## config.mk

```make
export PLATFORM = asap7
export DESIGN_NAME = displays_binario
export DESIGN_NICKNAME = d
export VERILOG_FILES = /design/src/rtl/seg7_pkg.sv /design/src/rtl/seg7_decode.sv /design/src/rtl/displays_binario.sv
export SDC_FILE = /design/constraint.sdc
export NUM_CORES = 1
export LEC_CHECK = 0
export ABC_AREA = 0
export ABC_CLOCK_PERIOD_IN_PS = 1605
export BUFFER_PORTS_ARGS = -buffer_cell BUFx4_ASAP7_75t_R
export CELL_PAD_IN_SITES_DETAIL_PLACEMENT = 0
export CELL_PAD_IN_SITES_GLOBAL_PLACEMENT = 2
export CORE_MARGIN = 1
export CORE_UTILIZATION = 38
export CORNER = TC
export CTS_BUF_LIST = BUFx8_ASAP7_75t_R
export CTS_CLUSTER_SIZE = 40
export DETAILED_ROUTE_END_ITERATION = 6
export PLACE_DENSITY_LB_ADDON = 0.08
export SETUP_SLACK_MARGIN = 15.0
export SLEW_MARGIN = 5
export SYNTH_ARGS = -nofsm -noshare
export SYNTH_HDL_FRONTEND = slang
export SYNTH_SLANG_ARGS = --single-unit
```

## constraint.sdc

```tcl
# times in ps, capacitances in fF
create_clock -name clk -period 1605 [get_ports clk]
set_input_delay 160.5 -clock clk [delete_from_list [all_inputs] [get_ports clk]]
set_output_delay 160.5 -clock clk [all_outputs]
set_load 1 [all_outputs]
```

## src/rtl/seg7_pkg.sv

```systemverilog
// Shared definitions for the 7-segment to binary converter.
// Segment patterns are active-low and ordered {g,f,e,d,c,b,a}.
package seg7_pkg;

    localparam logic [6:0] SEG_0     = 7'b1000000;
    localparam logic [6:0] SEG_1     = 7'b1111001;
    localparam logic [6:0] SEG_2     = 7'b0100100;
    localparam logic [6:0] SEG_3     = 7'b0110000;
    localparam logic [6:0] SEG_4     = 7'b0011001;
    localparam logic [6:0] SEG_5     = 7'b0010010;
    localparam logic [6:0] SEG_6     = 7'b0000010;
    localparam logic [6:0] SEG_7     = 7'b1111000;
    localparam logic [6:0] SEG_8     = 7'b0000000;
    localparam logic [6:0] SEG_9     = 7'b0010000;
    localparam logic [6:0] SEG_BLANK = 7'b1111111;

    localparam int NUM_DIGITS = 6;

    typedef enum logic [1:0] {
        S_IDLE,
        S_CONV,
        S_DONE
    } conv_state_t;

endpackage

```

## src/rtl/seg7_decode.sv

```systemverilog
// Combinational decoder: one active-low segment pattern to a decimal digit.
// Blank and illegal patterns both decode to 0; the flags tell them apart.
module seg7_decode
    import seg7_pkg::*;
(
    input  logic [6:0] seg,
    output logic [3:0] digit,
    output logic       is_blank,
    output logic       is_valid
);

    // Pattern lookup; anything not in the table is reported as invalid
    always_comb begin
        digit    = 4'd0;
        is_blank = 1'b0;
        is_valid = 1'b1;
        case (seg)
            SEG_0:     digit = 4'd0;
            SEG_1:     digit = 4'd1;
            SEG_2:     digit = 4'd2;
            SEG_3:     digit = 4'd3;
            SEG_4:     digit = 4'd4;
            SEG_5:     digit = 4'd5;
            SEG_6:     digit = 4'd6;
            SEG_7:     digit = 4'd7;
            SEG_8:     digit = 4'd8;
            SEG_9:     digit = 4'd9;
            SEG_BLANK: is_blank = 1'b1;
            default:   is_valid = 1'b0;
        endcase
    end

endmodule

```

## src/rtl/displays_binario.sv

```systemverilog
// Serial six-digit 7-segment to binary converter.
// One digit per clock, most significant first, acc = acc*10 + digit with
// saturation at 2**n-1 so an overflow can never wrap back into range.
module displays_binario
    import seg7_pkg::*;
#(
    parameter int n = 19
)
(
    input  logic         clk,
    input  logic         rst,
    input  logic         start,
    input  logic [6:0]   display1,
    input  logic [6:0]   display2,
    input  logic [6:0]   display3,
    input  logic [6:0]   display4,
    input  logic [6:0]   display5,
    input  logic [6:0]   display6,
    output logic         busy,
    output logic         done,
    output logic [n-1:0] binario,
    output logic         err_seg,
    output logic         err_ovf
);

    localparam logic [n+3:0] MAX_VAL = {4'b0000, {n{1'b1}}};
    localparam logic [2:0]   LAST_IDX = 3'(NUM_DIGITS - 1);

    conv_state_t  r_state;
    logic [41:0]  r_shadow;
    logic [2:0]   r_idx;
    logic [n+3:0] r_acc;
    logic         r_errSeg;
    logic         r_errOvf;
    logic         r_seenDigit;
    logic         r_busy;
    logic         r_done;
    logic [n-1:0] r_binario;
    logic         r_errSegOut;
    logic         r_errOvfOut;

    logic [6:0]   w_seg;
    logic [3:0]   w_digit;
    logic         w_isBlank;
    logic         w_isValid;
    logic         w_digitErr;
    logic [n+3:0] w_accMul;
    logic [n+3:0] w_accSum;
    logic         w_over;
    logic [n+3:0] w_accSat;
    logic         w_errSegNext;
    logic         w_errOvfNext;
    logic         w_seenNext;

    // Select the shadow digit for this step; idx 0 is display1 (MS digit)
    always_comb begin
        w_seg = SEG_BLANK;
        case (r_idx)
            3'd0:    w_seg = r_shadow[41:35];
            3'd1:    w_seg = r_shadow[34:28];
            3'd2:    w_seg = r_shadow[27:21];
            3'd3:    w_seg = r_shadow[20:14];
            3'd4:    w_seg = r_shadow[13:7];
            3'd5:    w_seg = r_shadow[6:0];
            default: w_seg = SEG_BLANK;
        endcase
    end

    seg7_decode u_decode (
        .seg      (w_seg),
        .digit    (w_digit),
        .is_blank (w_isBlank),
        .is_valid (w_isValid)
    );

    // Next accumulator and flag values for the digit being processed
    always_comb begin
        w_digitErr   = ~w_isValid | (w_isBlank & r_seenDigit);
        w_accMul     = (r_acc << 3) + (r_acc << 1);
        w_accSum     = w_accMul + {{n{1'b0}}, w_digit};
        w_over       = w_accSum > MAX_VAL;
        w_accSat     = w_over ? MAX_VAL : w_accSum;
        w_errSegNext = r_errSeg | w_digitErr;
        w_errOvfNext = r_errOvf | w_over;
        w_seenNext   = r_seenDigit | (w_isValid & ~w_isBlank);
    end

    // Control FSM with registered outputs; the result is loaded on entry to DONE
    always_ff @(posedge clk) begin
        if (rst) begin
            r_state     <= S_IDLE;
            r_shadow    <= '0;
            r_idx       <= 3'd0;
            r_acc       <= '0;
            r_errSeg    <= 1'b0;
            r_errOvf    <= 1'b0;
            r_seenDigit <= 1'b0;
            r_busy      <= 1'b0;
            r_done      <= 1'b0;
            r_binario   <= '0;
            r_errSegOut <= 1'b0;
            r_errOvfOut <= 1'b0;
        end else begin
            case (r_state)
                S_IDLE: begin
                    r_done <= 1'b0;
                    if (start) begin
                        r_shadow    <= {display1, display2, display3,
                                        display4, display5, display6};
                        r_idx       <= 3'd0;
                        r_acc       <= '0;
                        r_errSeg    <= 1'b0;
                        r_errOvf    <= 1'b0;
                        r_seenDigit <= 1'b0;
                        r_errSegOut <= 1'b0;
                        r_errOvfOut <= 1'b0;
                        r_busy      <= 1'b1;
                        r_state     <= S_CONV;
                    end
                end
                S_CONV: begin
                    r_acc       <= w_accSat;
                    r_errSeg    <= w_errSegNext;
                    r_errOvf    <= w_errOvfNext;
                    r_seenDigit <= w_seenNext;
                    if (r_idx == LAST_IDX) begin
                        r_busy      <= 1'b0;
                        r_done      <= 1'b1;
                        r_errSegOut <= w_errSegNext;
                        r_errOvfOut <= w_errOvfNext;
                        r_binario   <= (w_errSegNext | w_errOvfNext) ? '0 : w_accSat[n-1:0];
                        r_state     <= S_DONE;
                    end else begin
                        r_idx <= r_idx + 3'd1;
                    end
                end
                S_DONE: begin
                    r_done  <= 1'b0;
                    r_state <= S_IDLE;
                end
                default: begin
                    r_state <= S_IDLE;
                end
            endcase
        end
    end

    assign busy    = r_busy;
    assign done    = r_done;
    assign binario = r_binario;
    assign err_seg = r_errSegOut;
    assign err_ovf = r_errOvfOut;

endmodule

```

==> flow_metrics.tcl, run 1 <==
set metrics [dict create \
    slew_viol_final 0 \
    io_pins 68 \
    htreeDepth 3 \
    p_int_uw 171 \
    leakagePower_uw 0.0989 \
    cts_buffers 9 \
    min_from "binario[6]$_SDFFE_PP0P_" \
    rows 59 \
    remaining_drc_errors 0 \
    seq_power_share_pct 35.1 \
    die_area_um2 329 \
    hold_path.class "flop to flop" \
    synth_compound_area_share_pct 30.9 \
    clk_path_buf_depth 2 \
    crit_fanout 20 \
    routed.top_layer "M5" \
    vias_per_cell 7.65 \
    maxCapViolCount 0 \
    critPathArrivalTime_ps 1104 \
    synthXorXnorAreaFrac_pct 7.65 \
    routedWlPerCell_um 2.51 \
    r2r_slack_ps 540 \
    period_share_pct 66.4 \
    syn-num-nets 853 \
    die_w_um 18.1 \
    grt.overflow.total 0 \
    slew_headroom_pct 18.1 \
    synthesis.area_um2 99.0 \
    setup_viol 0 \
    hold_slack_ps 51.4 \
    worst_pin_slew_ps 262 \
    rsz0062_at_grt "no" \
    clock.fmax_mhz 939 \
    final_util_pct 42.1 \
    synth_cells 805 \
    ant_nets 0 \
    place_congestion 0.544 \
    peakVddDrop_mv 0.878 \
    fillers 1322 \
    clock_latency_ps 58 \
    clock_power_share_pct 18.3 \
    synthSimpleGateAreaFrac_pct 24.6 \
    synth_comb_area_leader "compound AO/OA/AOI/OAI gates" \
    synth_seq_cells 92 \
    coreArea_um2 256 \
    antenna_cells 0 \
    power_uw 290 \
    finalCriticalPeriod_ps 1065 \
    postCtsSetupRepairBufs 0 \
    synth_cell_types 40 \
    critical_path_class "flop to flop" \
    wirelength_m2_um 1090 \
    start_util_pct 38.6 \
    cts_root_buf "BUFx8" \
    clock-sinks 92 \
    dp_hpwl_um 1760 \
    wl_m4_um 136 \
    track_usage_pct 8.89 \
    p_sw_share_pct 41.0 \
    grt_start_max_net_pins 75 \
    cp-end-kind "flop" \
    power_frac_comb_pct 46.6 \
    cts_tree "built" \
    final_nets 876 \
    p_per_area_nw_per_um2 2690 \
    p_switching_uw 119 \
    drtIter0Drc 140 \
    status "finished, final reports clean" \
    yosysSeqAreaShare_pct 27.1 \
    hold_viol_final 0 \
    synth_adder_area_share_pct 2.08 \
    vias 7277 \
    start_kind "flop" \
    skew_ps 5.11 \
    post_cts_resized 0 \
    final_layout_size_suffix_gt1_share_pct 39.3 \
    syn_to_final_growth_pct 8.99 \
    r2r-start "r_idx[0]$_SDFFE_PP0P_" \
    required_ps 1644 \
    firstDrtPassIters 3 \
    grt_pass1_wl_um 3670 \
    setup.worst_path.start "r_idx[0]$_SDFFE_PP0P_" \
    wl_m3_um 1110 \
    clk_pin_slew_ps 23 \
    io_buffers 67 \
    syn_avg_cell_area_um2 0.123 \
    cts_hold_buf 0 \
    grt_pass1_vias 6844 \
    drt_wl_total_um 2390 \
    die_h_um 18.1 \
    ys.warnings.count 1 \
    finalSetupTns_ps 0 \
]
==> kinds of logic (layout without fill, tap and decap cells) <==
group,count (synthesis),in the layout
buffers and inverters,123,151
adders and majority gates,14,14
AOI/OAI and AO/OA,263,263
and+or+nand+nor,266,266
xor gates and xnor gates,47,47
DFF,92,92
==> layout make-up <==
cell class / instances / area, um^2 / area share [%]
Inverter: 66 / 2.89 / 2.68
Clock inverter: 7 / 1.49 / 1.38
Tap cell: 118 / 3.44 / 3.19
Timing Repair Buffer: 69 / 7.01 / 6.50
Multi-Input combinational cell: 590 / 64.6 / 59.9
Clock buffer: 9 / 1.57 / 1.46
Sequential cell: 92 / 26.8 / 24.9
==> flip-flops by register name, indices dropped and copies added, names as in the netlist <==
name,count
r_acc,19
r_idx,3
err_seg,1
busy,1
r_shadow,42
r_state,2
r_errSeg,1
r_errOvf,1
done,1
r_seenDigit,1
err_ovf,1
binario,19
==> worst paths after layout <==
kind / to / cells after the start
setup / recovery: binario[8]$_SDFFE_PP0P_ / 23
hold / removal: binario[6]$_SDFFE_PP0P_ / 1
setup reg to reg: binario[8]$_SDFFE_PP0P_ / 23
hold reg to reg: binario[6]$_SDFFE_PP0P_ / 1
==> cell usage in the layout (no fill, tap or decap), types with 11 or more instances in the layout <==
| master | synthesis | routed |
|---|---|---|
| XOR2x2 | 13 | 13 |
| MAJx2 | 11 | 11 |
| XNOR2x2 | 32 | 32 |
| AND2x2 | 41 | 41 |
| OA211x2 | 68 | 68 |
| OR2x2 | 34 | 34 |
| AOI21x1 | 14 | 14 |
| AND3x1 | 24 | 24 |
| OR4x1 | 12 | 12 |
| OAI21x1 | 23 | 23 |
| NOR2x1 | 36 | 36 |
| OR3x1 | 24 | 24 |
| AO21x1 | 65 | 65 |
| INVx1 | 66 | 66 |
| DFFHQNx1 | 92 | 92 |
| NAND2x1 | 69 | 69 |
| BUFx4 | 0 | 67 |
| AOI211x1 | 11 | 11 |
| OA21x2 | 33 | 33 |
| OAI22x1 | 21 | 21 |
==> power by group through the flow <==
stage / registers [uW] / logic, uW / clock network (uW)
3_3_place_gp: 105 / 134 / 0
4_1_cts: 102 / 136 / 54.0
5_1_grt: 103 / 142 / 56.3
6_report: 102 / 135 / 53.1
3_5_place_dp: 105 / 135 / 0
2_1_floorplan: 88.5 / 136 / 0
==> cell usage after synthesis, drive strengths merged <==
library cell,number,area share [%]
OA31,3,0.66
XNOR2,34,5.5
INV,66,2.9
DFFHQN,92,27
AOI221,3,0.62
OA22,4,0.59
AO21,65,5.7
OA33,1,0.15
NOR2,36,3.2
AND4,8,0.83
AND5,4,0.47
XOR2,13,2.1
NOR3,4,0.65
FA,3,0.62
NAND3,3,0.49
OR4,12,1.2
BUF,57,4.7
NAND2,69,6.1
OA21,33,3.4
AND3,24,2.1
OR2,34,3.0
OAI21,23,2.7
AOI21,14,1.7
AO221,3,0.44
AO22,2,0.27
AO31,1,0.24
OR3,25,2.2
AOI211,11,1.9
AOI22,4,0.59
AND2,41,3.6
OAI22,21,3.1
OA211,68,8.0
AO32,7,0.83
MAJ,11,1.5
OR5,6,0.71
==> through the flow <==
stage	instances	worst slack [ps]	instance area, um^2
after floorplan	805	726	99.0
after global placement	935	579	105
after detailed placement	935	554	105
after CTS	951	548	108
after global routing	951	500	108
final	951	540	108
==> metal layers <==
layer | up-vias | track usage, %
M1 | 2875 | -
M2 | 4056 | 22.4
M3 | 290 | 17.0
M4 | 56 | 1.97
M5 | 0 | 2.07
M6 | 0 | 0
M7 | - | 0
==> critical path: stages (launching register included) <==
cell      delay (ps)
DFFHQNx1         119
INVx1             81
NAND2x1           58
OAI22x1           28
AOI21x1           35
AND3x1            49
AND3x1            30
INVx1             12
FAx1              64
INVx1             27
FAx1              49
NOR2x1            24
OR3x1             32
OA211x2           40
AO221x1           41
OR4x1             51
AO21x1            30
NAND3x1           19
NOR3x1            28
OAI21x1           28
AOI211x1          20
OR5x1             64
OR3x2             72
OAI22x1           26
Power figures use the tool's default switching activity.
==> run 2, diff against run 1 <==
Settings changed: ABC_CLOCK_PERIOD_IN_PS 1605 to 950, CORE_UTILIZATION 38 to 36.
Clock period 1605 ps to 950 ps, I/O delays scaled along.
==> run 2 against run 1 <==
Compared with the run above:
- first-iteration DRC count is 2.1% higher
- global-route usage is 0.36 points lower
- critical path type unchanged
- wire length is 2.1% higher
- non-clock buffer count is 26 higher
- sequential power is 68% higher
- final area is 3.4% higher
- largest cell class unchanged
- total power is 74% higher
==> flow_metrics.tcl, run 2 (synthesized netlist as in run 1, its figures left out) <==
set metrics [dict create \
    maxCapViolCount 0 \
    placed_area_um2 105 \
    peakVddDrop_mv 1.77 \
    wirelength_m2_um 947 \
    drtIter0Drc 143 \
    leakagePower_uw 0.106 \
    hold_viol_final 0 \
    grt_start_max_net_pins 71 \
    wl_m4_um 109 \
    antenna_cells 0 \
    coreArea_um2 272 \
    die_area_um2 345 \
    final_area_um2 111 \
    clock-sinks 92 \
    worst_pin_slew_ps 258 \
    dp_slack_ps -2.63 \
    cp-end-kind "flop" \
    setup_ws_ps 40.7 \
    r2r-start "r_idx[0]$_SDFFE_PP0P_" \
    final_nets 902 \
    rows 61 \
    place_congestion 0.556 \
    final_common_cell "DFFHQNx1" \
    clock_latency_ps 61 \
    clock.fmax_mhz 1100 \
    io_buffers 67 \
    track_usage_pct 8.52 \
    final_layout_size_suffix_gt1_share_pct 42.0 \
    skew_ps 7.41 \
    required_ps 995 \
    grt.overflow.total 0 \
    cts_tree "built" \
    cts_root_buf "BUFx8" \
    finalCriticalPeriod_ps 909 \
    crit_fanout 17 \
    final_cell_mix "DFFHQNx1 (92), BUFx4 (69), OA211x2 (68), NAND2x1 (66), AO21x1 (64)" \
    multi_input_area_um2 64.9 \
    slew_headroom_pct 19.2 \
    hold_path.class "flop to flop" \
    cts_buffers 9 \
    critPathArrivalTime_ps 954 \
    setup.worst_path.start "r_idx[0]$_SDFFE_PP0P_" \
    hold_slack_ps 51.7 \
    grt_pass1_wl_um 3710 \
    wl_m3_um 1340 \
    remaining_drc_errors 0 \
    clk_pin_slew_ps 22 \
    status "finished, final reports clean" \
    cts_hold_buf 0 \
    clk_path_buf_depth 2 \
    slew_viol_final 0 \
    io_pins 68 \
    seqCellArea_um2 26.8 \
    start_kind "flop" \
    firstDrtPassIters 4 \
    fillers 1395 \
    period_share_pct 95.7 \
    start_util_pct 36.4 \
    vias_per_cell 7.50 \
    final_util_pct 41.0 \
    critical_path_class "flop to flop" \
    htreeDepth 3 \
    rsz0062_at_grt "no" \
    top_register "r_shadow" \
    grt_pass1_vias 6903 \
    vias 7360 \
    min_from "binario[14]$_SDFFE_PP0P_" \
    routedWlPerCell_um 2.49 \
    die_h_um 18.6 \
    dp_hpwl_um 1770 \
    p_per_area_nw_per_um2 4520 \
    die_w_um 18.6 \
    largest_reg_flops 42 \
    syn_to_final_growth_pct 12.7 \
    setup_viol 0 \
    drt_wl_total_um 2440 \
    ant_nets 0 \
]
run 2: cell type report:
| type | instances | share of cell area [%] |
|---|---|---|
| clock inverters | 7 | 1.77 |
| flip-flops and latches | 92 | 24.1 |
| well taps | 122 | 3.19 |
| repair buffers | 95 | 8.75 |
| inverters | 66 | 2.63 |
| multi-input cells | 590 | 58.2 |
| clock buffers | 9 | 1.41 |
run 2: critical path, cell delays in order, from the launching register on:
cell,delay (ps)
DFFHQNx1,69
BUFx4f,39
OR3x1,35
OA211x2,38
OA211x2,49
AND2x4,27
OA211x2,40
NOR2x1,16
XNOR2x2,39
OR2x2,27
FAx1,43
NOR2x1,24
OR3x1,31
OA211x2,40
AO221x1,37
OR4x1,52
AO21x1,29
NAND3x1,23
BUFx3,23
OA31x2,28
OA21x2,23
OA21x2,22
AOI221x1,42
NAND2x2,29
BUFx6f,26
OA211x2,31
run 2: path summary, 6_finish.rpt:
kind / to / cells past startpoint / slack, ps
setup reg to reg: r_acc[7]$_SDFFE_PP0P_ / 25 / 41
hold reg to reg: binario[14]$_SDFFE_PP0P_ / 1 / 52
hold / removal: binario[14]$_SDFFE_PP0P_ / 1 / 52
setup / recovery: r_acc[7]$_SDFFE_PP0P_ / 25 / 41
run 2: power by group:
group | switching (uW) | total [uW] | internal, uW
Sequential | 37.3 | 171 | 134
Combinational | 115 | 240 | 125
Clock | 53.7 | 93.1 | 39.3
Total | 206 | 504 | 298
run 2: what timing repair did:
action	in CTS	in global routing
setup buffers	3	18
endpoints found under the setup margin	25	29
gates cloned	0	2
resized for setup	2	10
hold endpoints to repair	0	0
pin swaps	1	12
run 2: metrics by stage:
step / setup TNS, ps / total power, uW / cells
floorplan: 0 / 380 / 805
global placement: 0 / 404 / 942
detailed placement: -18.8 / 404 / 942
CTS: 0 / 499 / 961
global route: 0 / 523 / 981
finish: 0 / 504 / 981
run 2: layer usage:
metal  part of all wire (%)  track usage [%]
M7                        0                0
M6                        0                0
M3                       55             19.4
M4                      4.5             1.95
M5                      1.6             1.41
M2                       39             18.2
==> run 3, diff against run 2 <==
Settings changed: CAP_MARGIN from default to 20, RECOVER_POWER from default to 100.
==> run 3 against run 2 <==
Compared with the run above:
- the flow now finishes with violations (slew limit)
- register-to-register slack worse by 7 ps
- sequential cell count unchanged
- maximum frequency down 0.78%
- via count about the same
- final area down 0.21%
- setup slack worse by 7.2 ps
- clock-buffer cell count unchanged
- critical endpoint unchanged
==> flow_metrics.tcl, run 3 (synthesized netlist as in run 1, its figures left out) <==
set metrics [dict create \
    remaining_drc_errors 0 \
    skew_ps 7.40 \
    clk_pin_slew_ps 21 \
    slew_headroom_pct -0.605 \
    setup_ws_ps 33.5 \
    dp_hpwl_um 1770 \
    p_sw_share_pct 40.8 \
    cp-end-kind "flop" \
    largest_reg_flops 42 \
    required_ps 994 \
    peakVddDrop_mv 1.77 \
    drt_wl_total_um 2430 \
    io_pins 68 \
    vias_per_cell 7.50 \
    slew_viol_final 19 \
    hold_path.class "flop to flop" \
    dp_slack_ps -2.63 \
    clock-sinks 92 \
    placed_area_um2 105 \
    routedWlPerCell_um 2.48 \
    violations "slew limit" \
    die_w_um 18.6 \
    io_buffers 67 \
    crit_fanout 12 \
    setup_viol 0 \
    finalCriticalPeriod_ps 916 \
    top_register "r_shadow" \
    final_util_pct 40.9 \
    ant_nets 0 \
    p_int_uw 298 \
    period_share_pct 96.5 \
    maxCapViolCount 0 \
    clock_latency_ps 61 \
    syn_to_final_growth_pct 12.4 \
    cts_buffers 9 \
    antenna_cells 0 \
    grt_pass1_wl_um 3710 \
    final_common_cell "DFFHQNx1" \
    grt_pass1_vias 6903 \
    firstDrtPassIters 3 \
    coreArea_um2 272 \
    track_usage_pct 8.52 \
    grt_start_max_net_pins 71 \
    leakagePower_uw 0.105 \
    p_switching_uw 206 \
    final_cell_mix "DFFHQNx1 (92), OA211x2 (68), BUFx4 (68), NAND2x1 (67), AO21x1 (64)" \
    power_uw 504 \
    seq_power_share_pct 34.0 \
    critical_path_class "flop to flop" \
    hold_viol_final 0 \
    place_congestion 0.556 \
    critPathArrivalTime_ps 961 \
    rsz0062_at_grt "no" \
    clock.fmax_mhz 1090 \
    drtIter0Drc 137 \
    final_area_um2 111 \
    worst_pin_slew_ps 322 \
    start_kind "flop" \
    die_h_um 18.6 \
    die_area_um2 345 \
    final_layout_size_suffix_gt1_share_pct 41.9 \
    rows 61 \
    htreeDepth 3 \
    cts_hold_buf 0 \
    cts_root_buf "BUFx8" \
    power_frac_comb_pct 47.6 \
    clk_path_buf_depth 2 \
    cts_tree "built" \
    clock_power_share_pct 18.5 \
    status "finished, violations left" \
    p_per_area_nw_per_um2 4530 \
    final_nets 902 \
    vias 7356 \
    start_util_pct 36.4 \
    finalSetupTns_ps 0 \
    grt.overflow.total 0 \
]
[run 3: changes by cell type in the layout (fill, tap and decap cells not counted)]
cell / before / now
BUFx2: 0 / 7
BUFx3: 21 / 15
AND2x2: 40 / 41
AND2x4: 1 / 0
BUFx4: 69 / 68
NAND2x1: 66 / 67
NAND2x2: 3 / 2
[run 3: worst max-delay path, cell delays in order, from the launching register on]
cell	delay, ps
DFFHQNx1	69
BUFx10	32
NAND2x1	15
OR3x1	33
OA211x2	38
OA211x2	47
AND2x2	30
OA211x2	41
NOR2x1	16
XNOR2x2	39
OR2x2	27
FAx1	43
NOR2x1	24
OR3x1	31
OA211x2	40
AO221x1	37
OR4x1	52
AO21x1	29
NAND3x1	23
BUFx2	24
OA31x2	29
OA21x2	23
OA21x2	22
AOI221x1	42
NAND2x2	29
BUFx6f	26
OA211x2	31
[run 3: final cells by class]
class / count / area (um^2)
fillers: 1400 / 161
flip-flops and latches: 92 / 26.8
clock buffers: 9 / 1.57
inverters: 66 / 2.93
well taps: 122 / 3.56
clock inverters: 7 / 1.97
multi-input cells: 590 / 64.8
repair buffers: 95 / 9.64
[run 3: final timing paths]
path | slack, ps | end | start | depth (start not counted)
worst min-delay path | 52 | binario[14]$_SDFFE_PP0P_ | binario[14]$_SDFFE_PP0P_ | 1
worst max-delay path | 34 | r_acc[7]$_SDFFE_PP0P_ | r_idx[1]$_SDFFE_PP0P_ | 26
worst max register to register | 34 | r_acc[7]$_SDFFE_PP0P_ | r_idx[1]$_SDFFE_PP0P_ | 26
worst min register to register | 52 | binario[14]$_SDFFE_PP0P_ | binario[14]$_SDFFE_PP0P_ | 1
[run 3: metal layers]
| layer | routed length (um) | global-route usage [%] | vias up |
|---|---|---|---|
| M1 | - | - | 2927 |
| M2 | 948 | 18.2 | 4129 |
| M3 | 1340 | 19.4 | 251 |
| M4 | 106 | 1.95 | 49 |
| M5 | 41 | 1.41 | 0 |
| M6 | 0 | 0 | 0 |
| M7 | 0 | 0 | - |
[run 3: what timing repair did]
item | in CTS | in global routing
pin swaps | 1 | 12
cloned | 0 | 2
setup buffers | 3 | 18
resized for setup | 2 | 10
setup endpoints to repair | 25 | 29
[run 3: metrics by stage]
step	hold slack, ps	std cells
CTS	52.2	961
finish	51.7	981
global route	53.3	981
floorplan	50.2	805
global placement	51.6	942
detailed placement	51.9	942
[run 3: power by group through the flow]
| stage | Sequential [uW] | Clock (uW) | Combinational, uW |
|---|---|---|---|
| final | 171 | 93.1 | 240 |
| after global routing | 173 | 99.2 | 250 |
| after CTS | 171 | 95.5 | 232 |
| after detailed placement | 176 | 0 | 228 |
| after global placement | 176 | 0 | 228 |
| after floorplan | 149 | 0 | 231 |
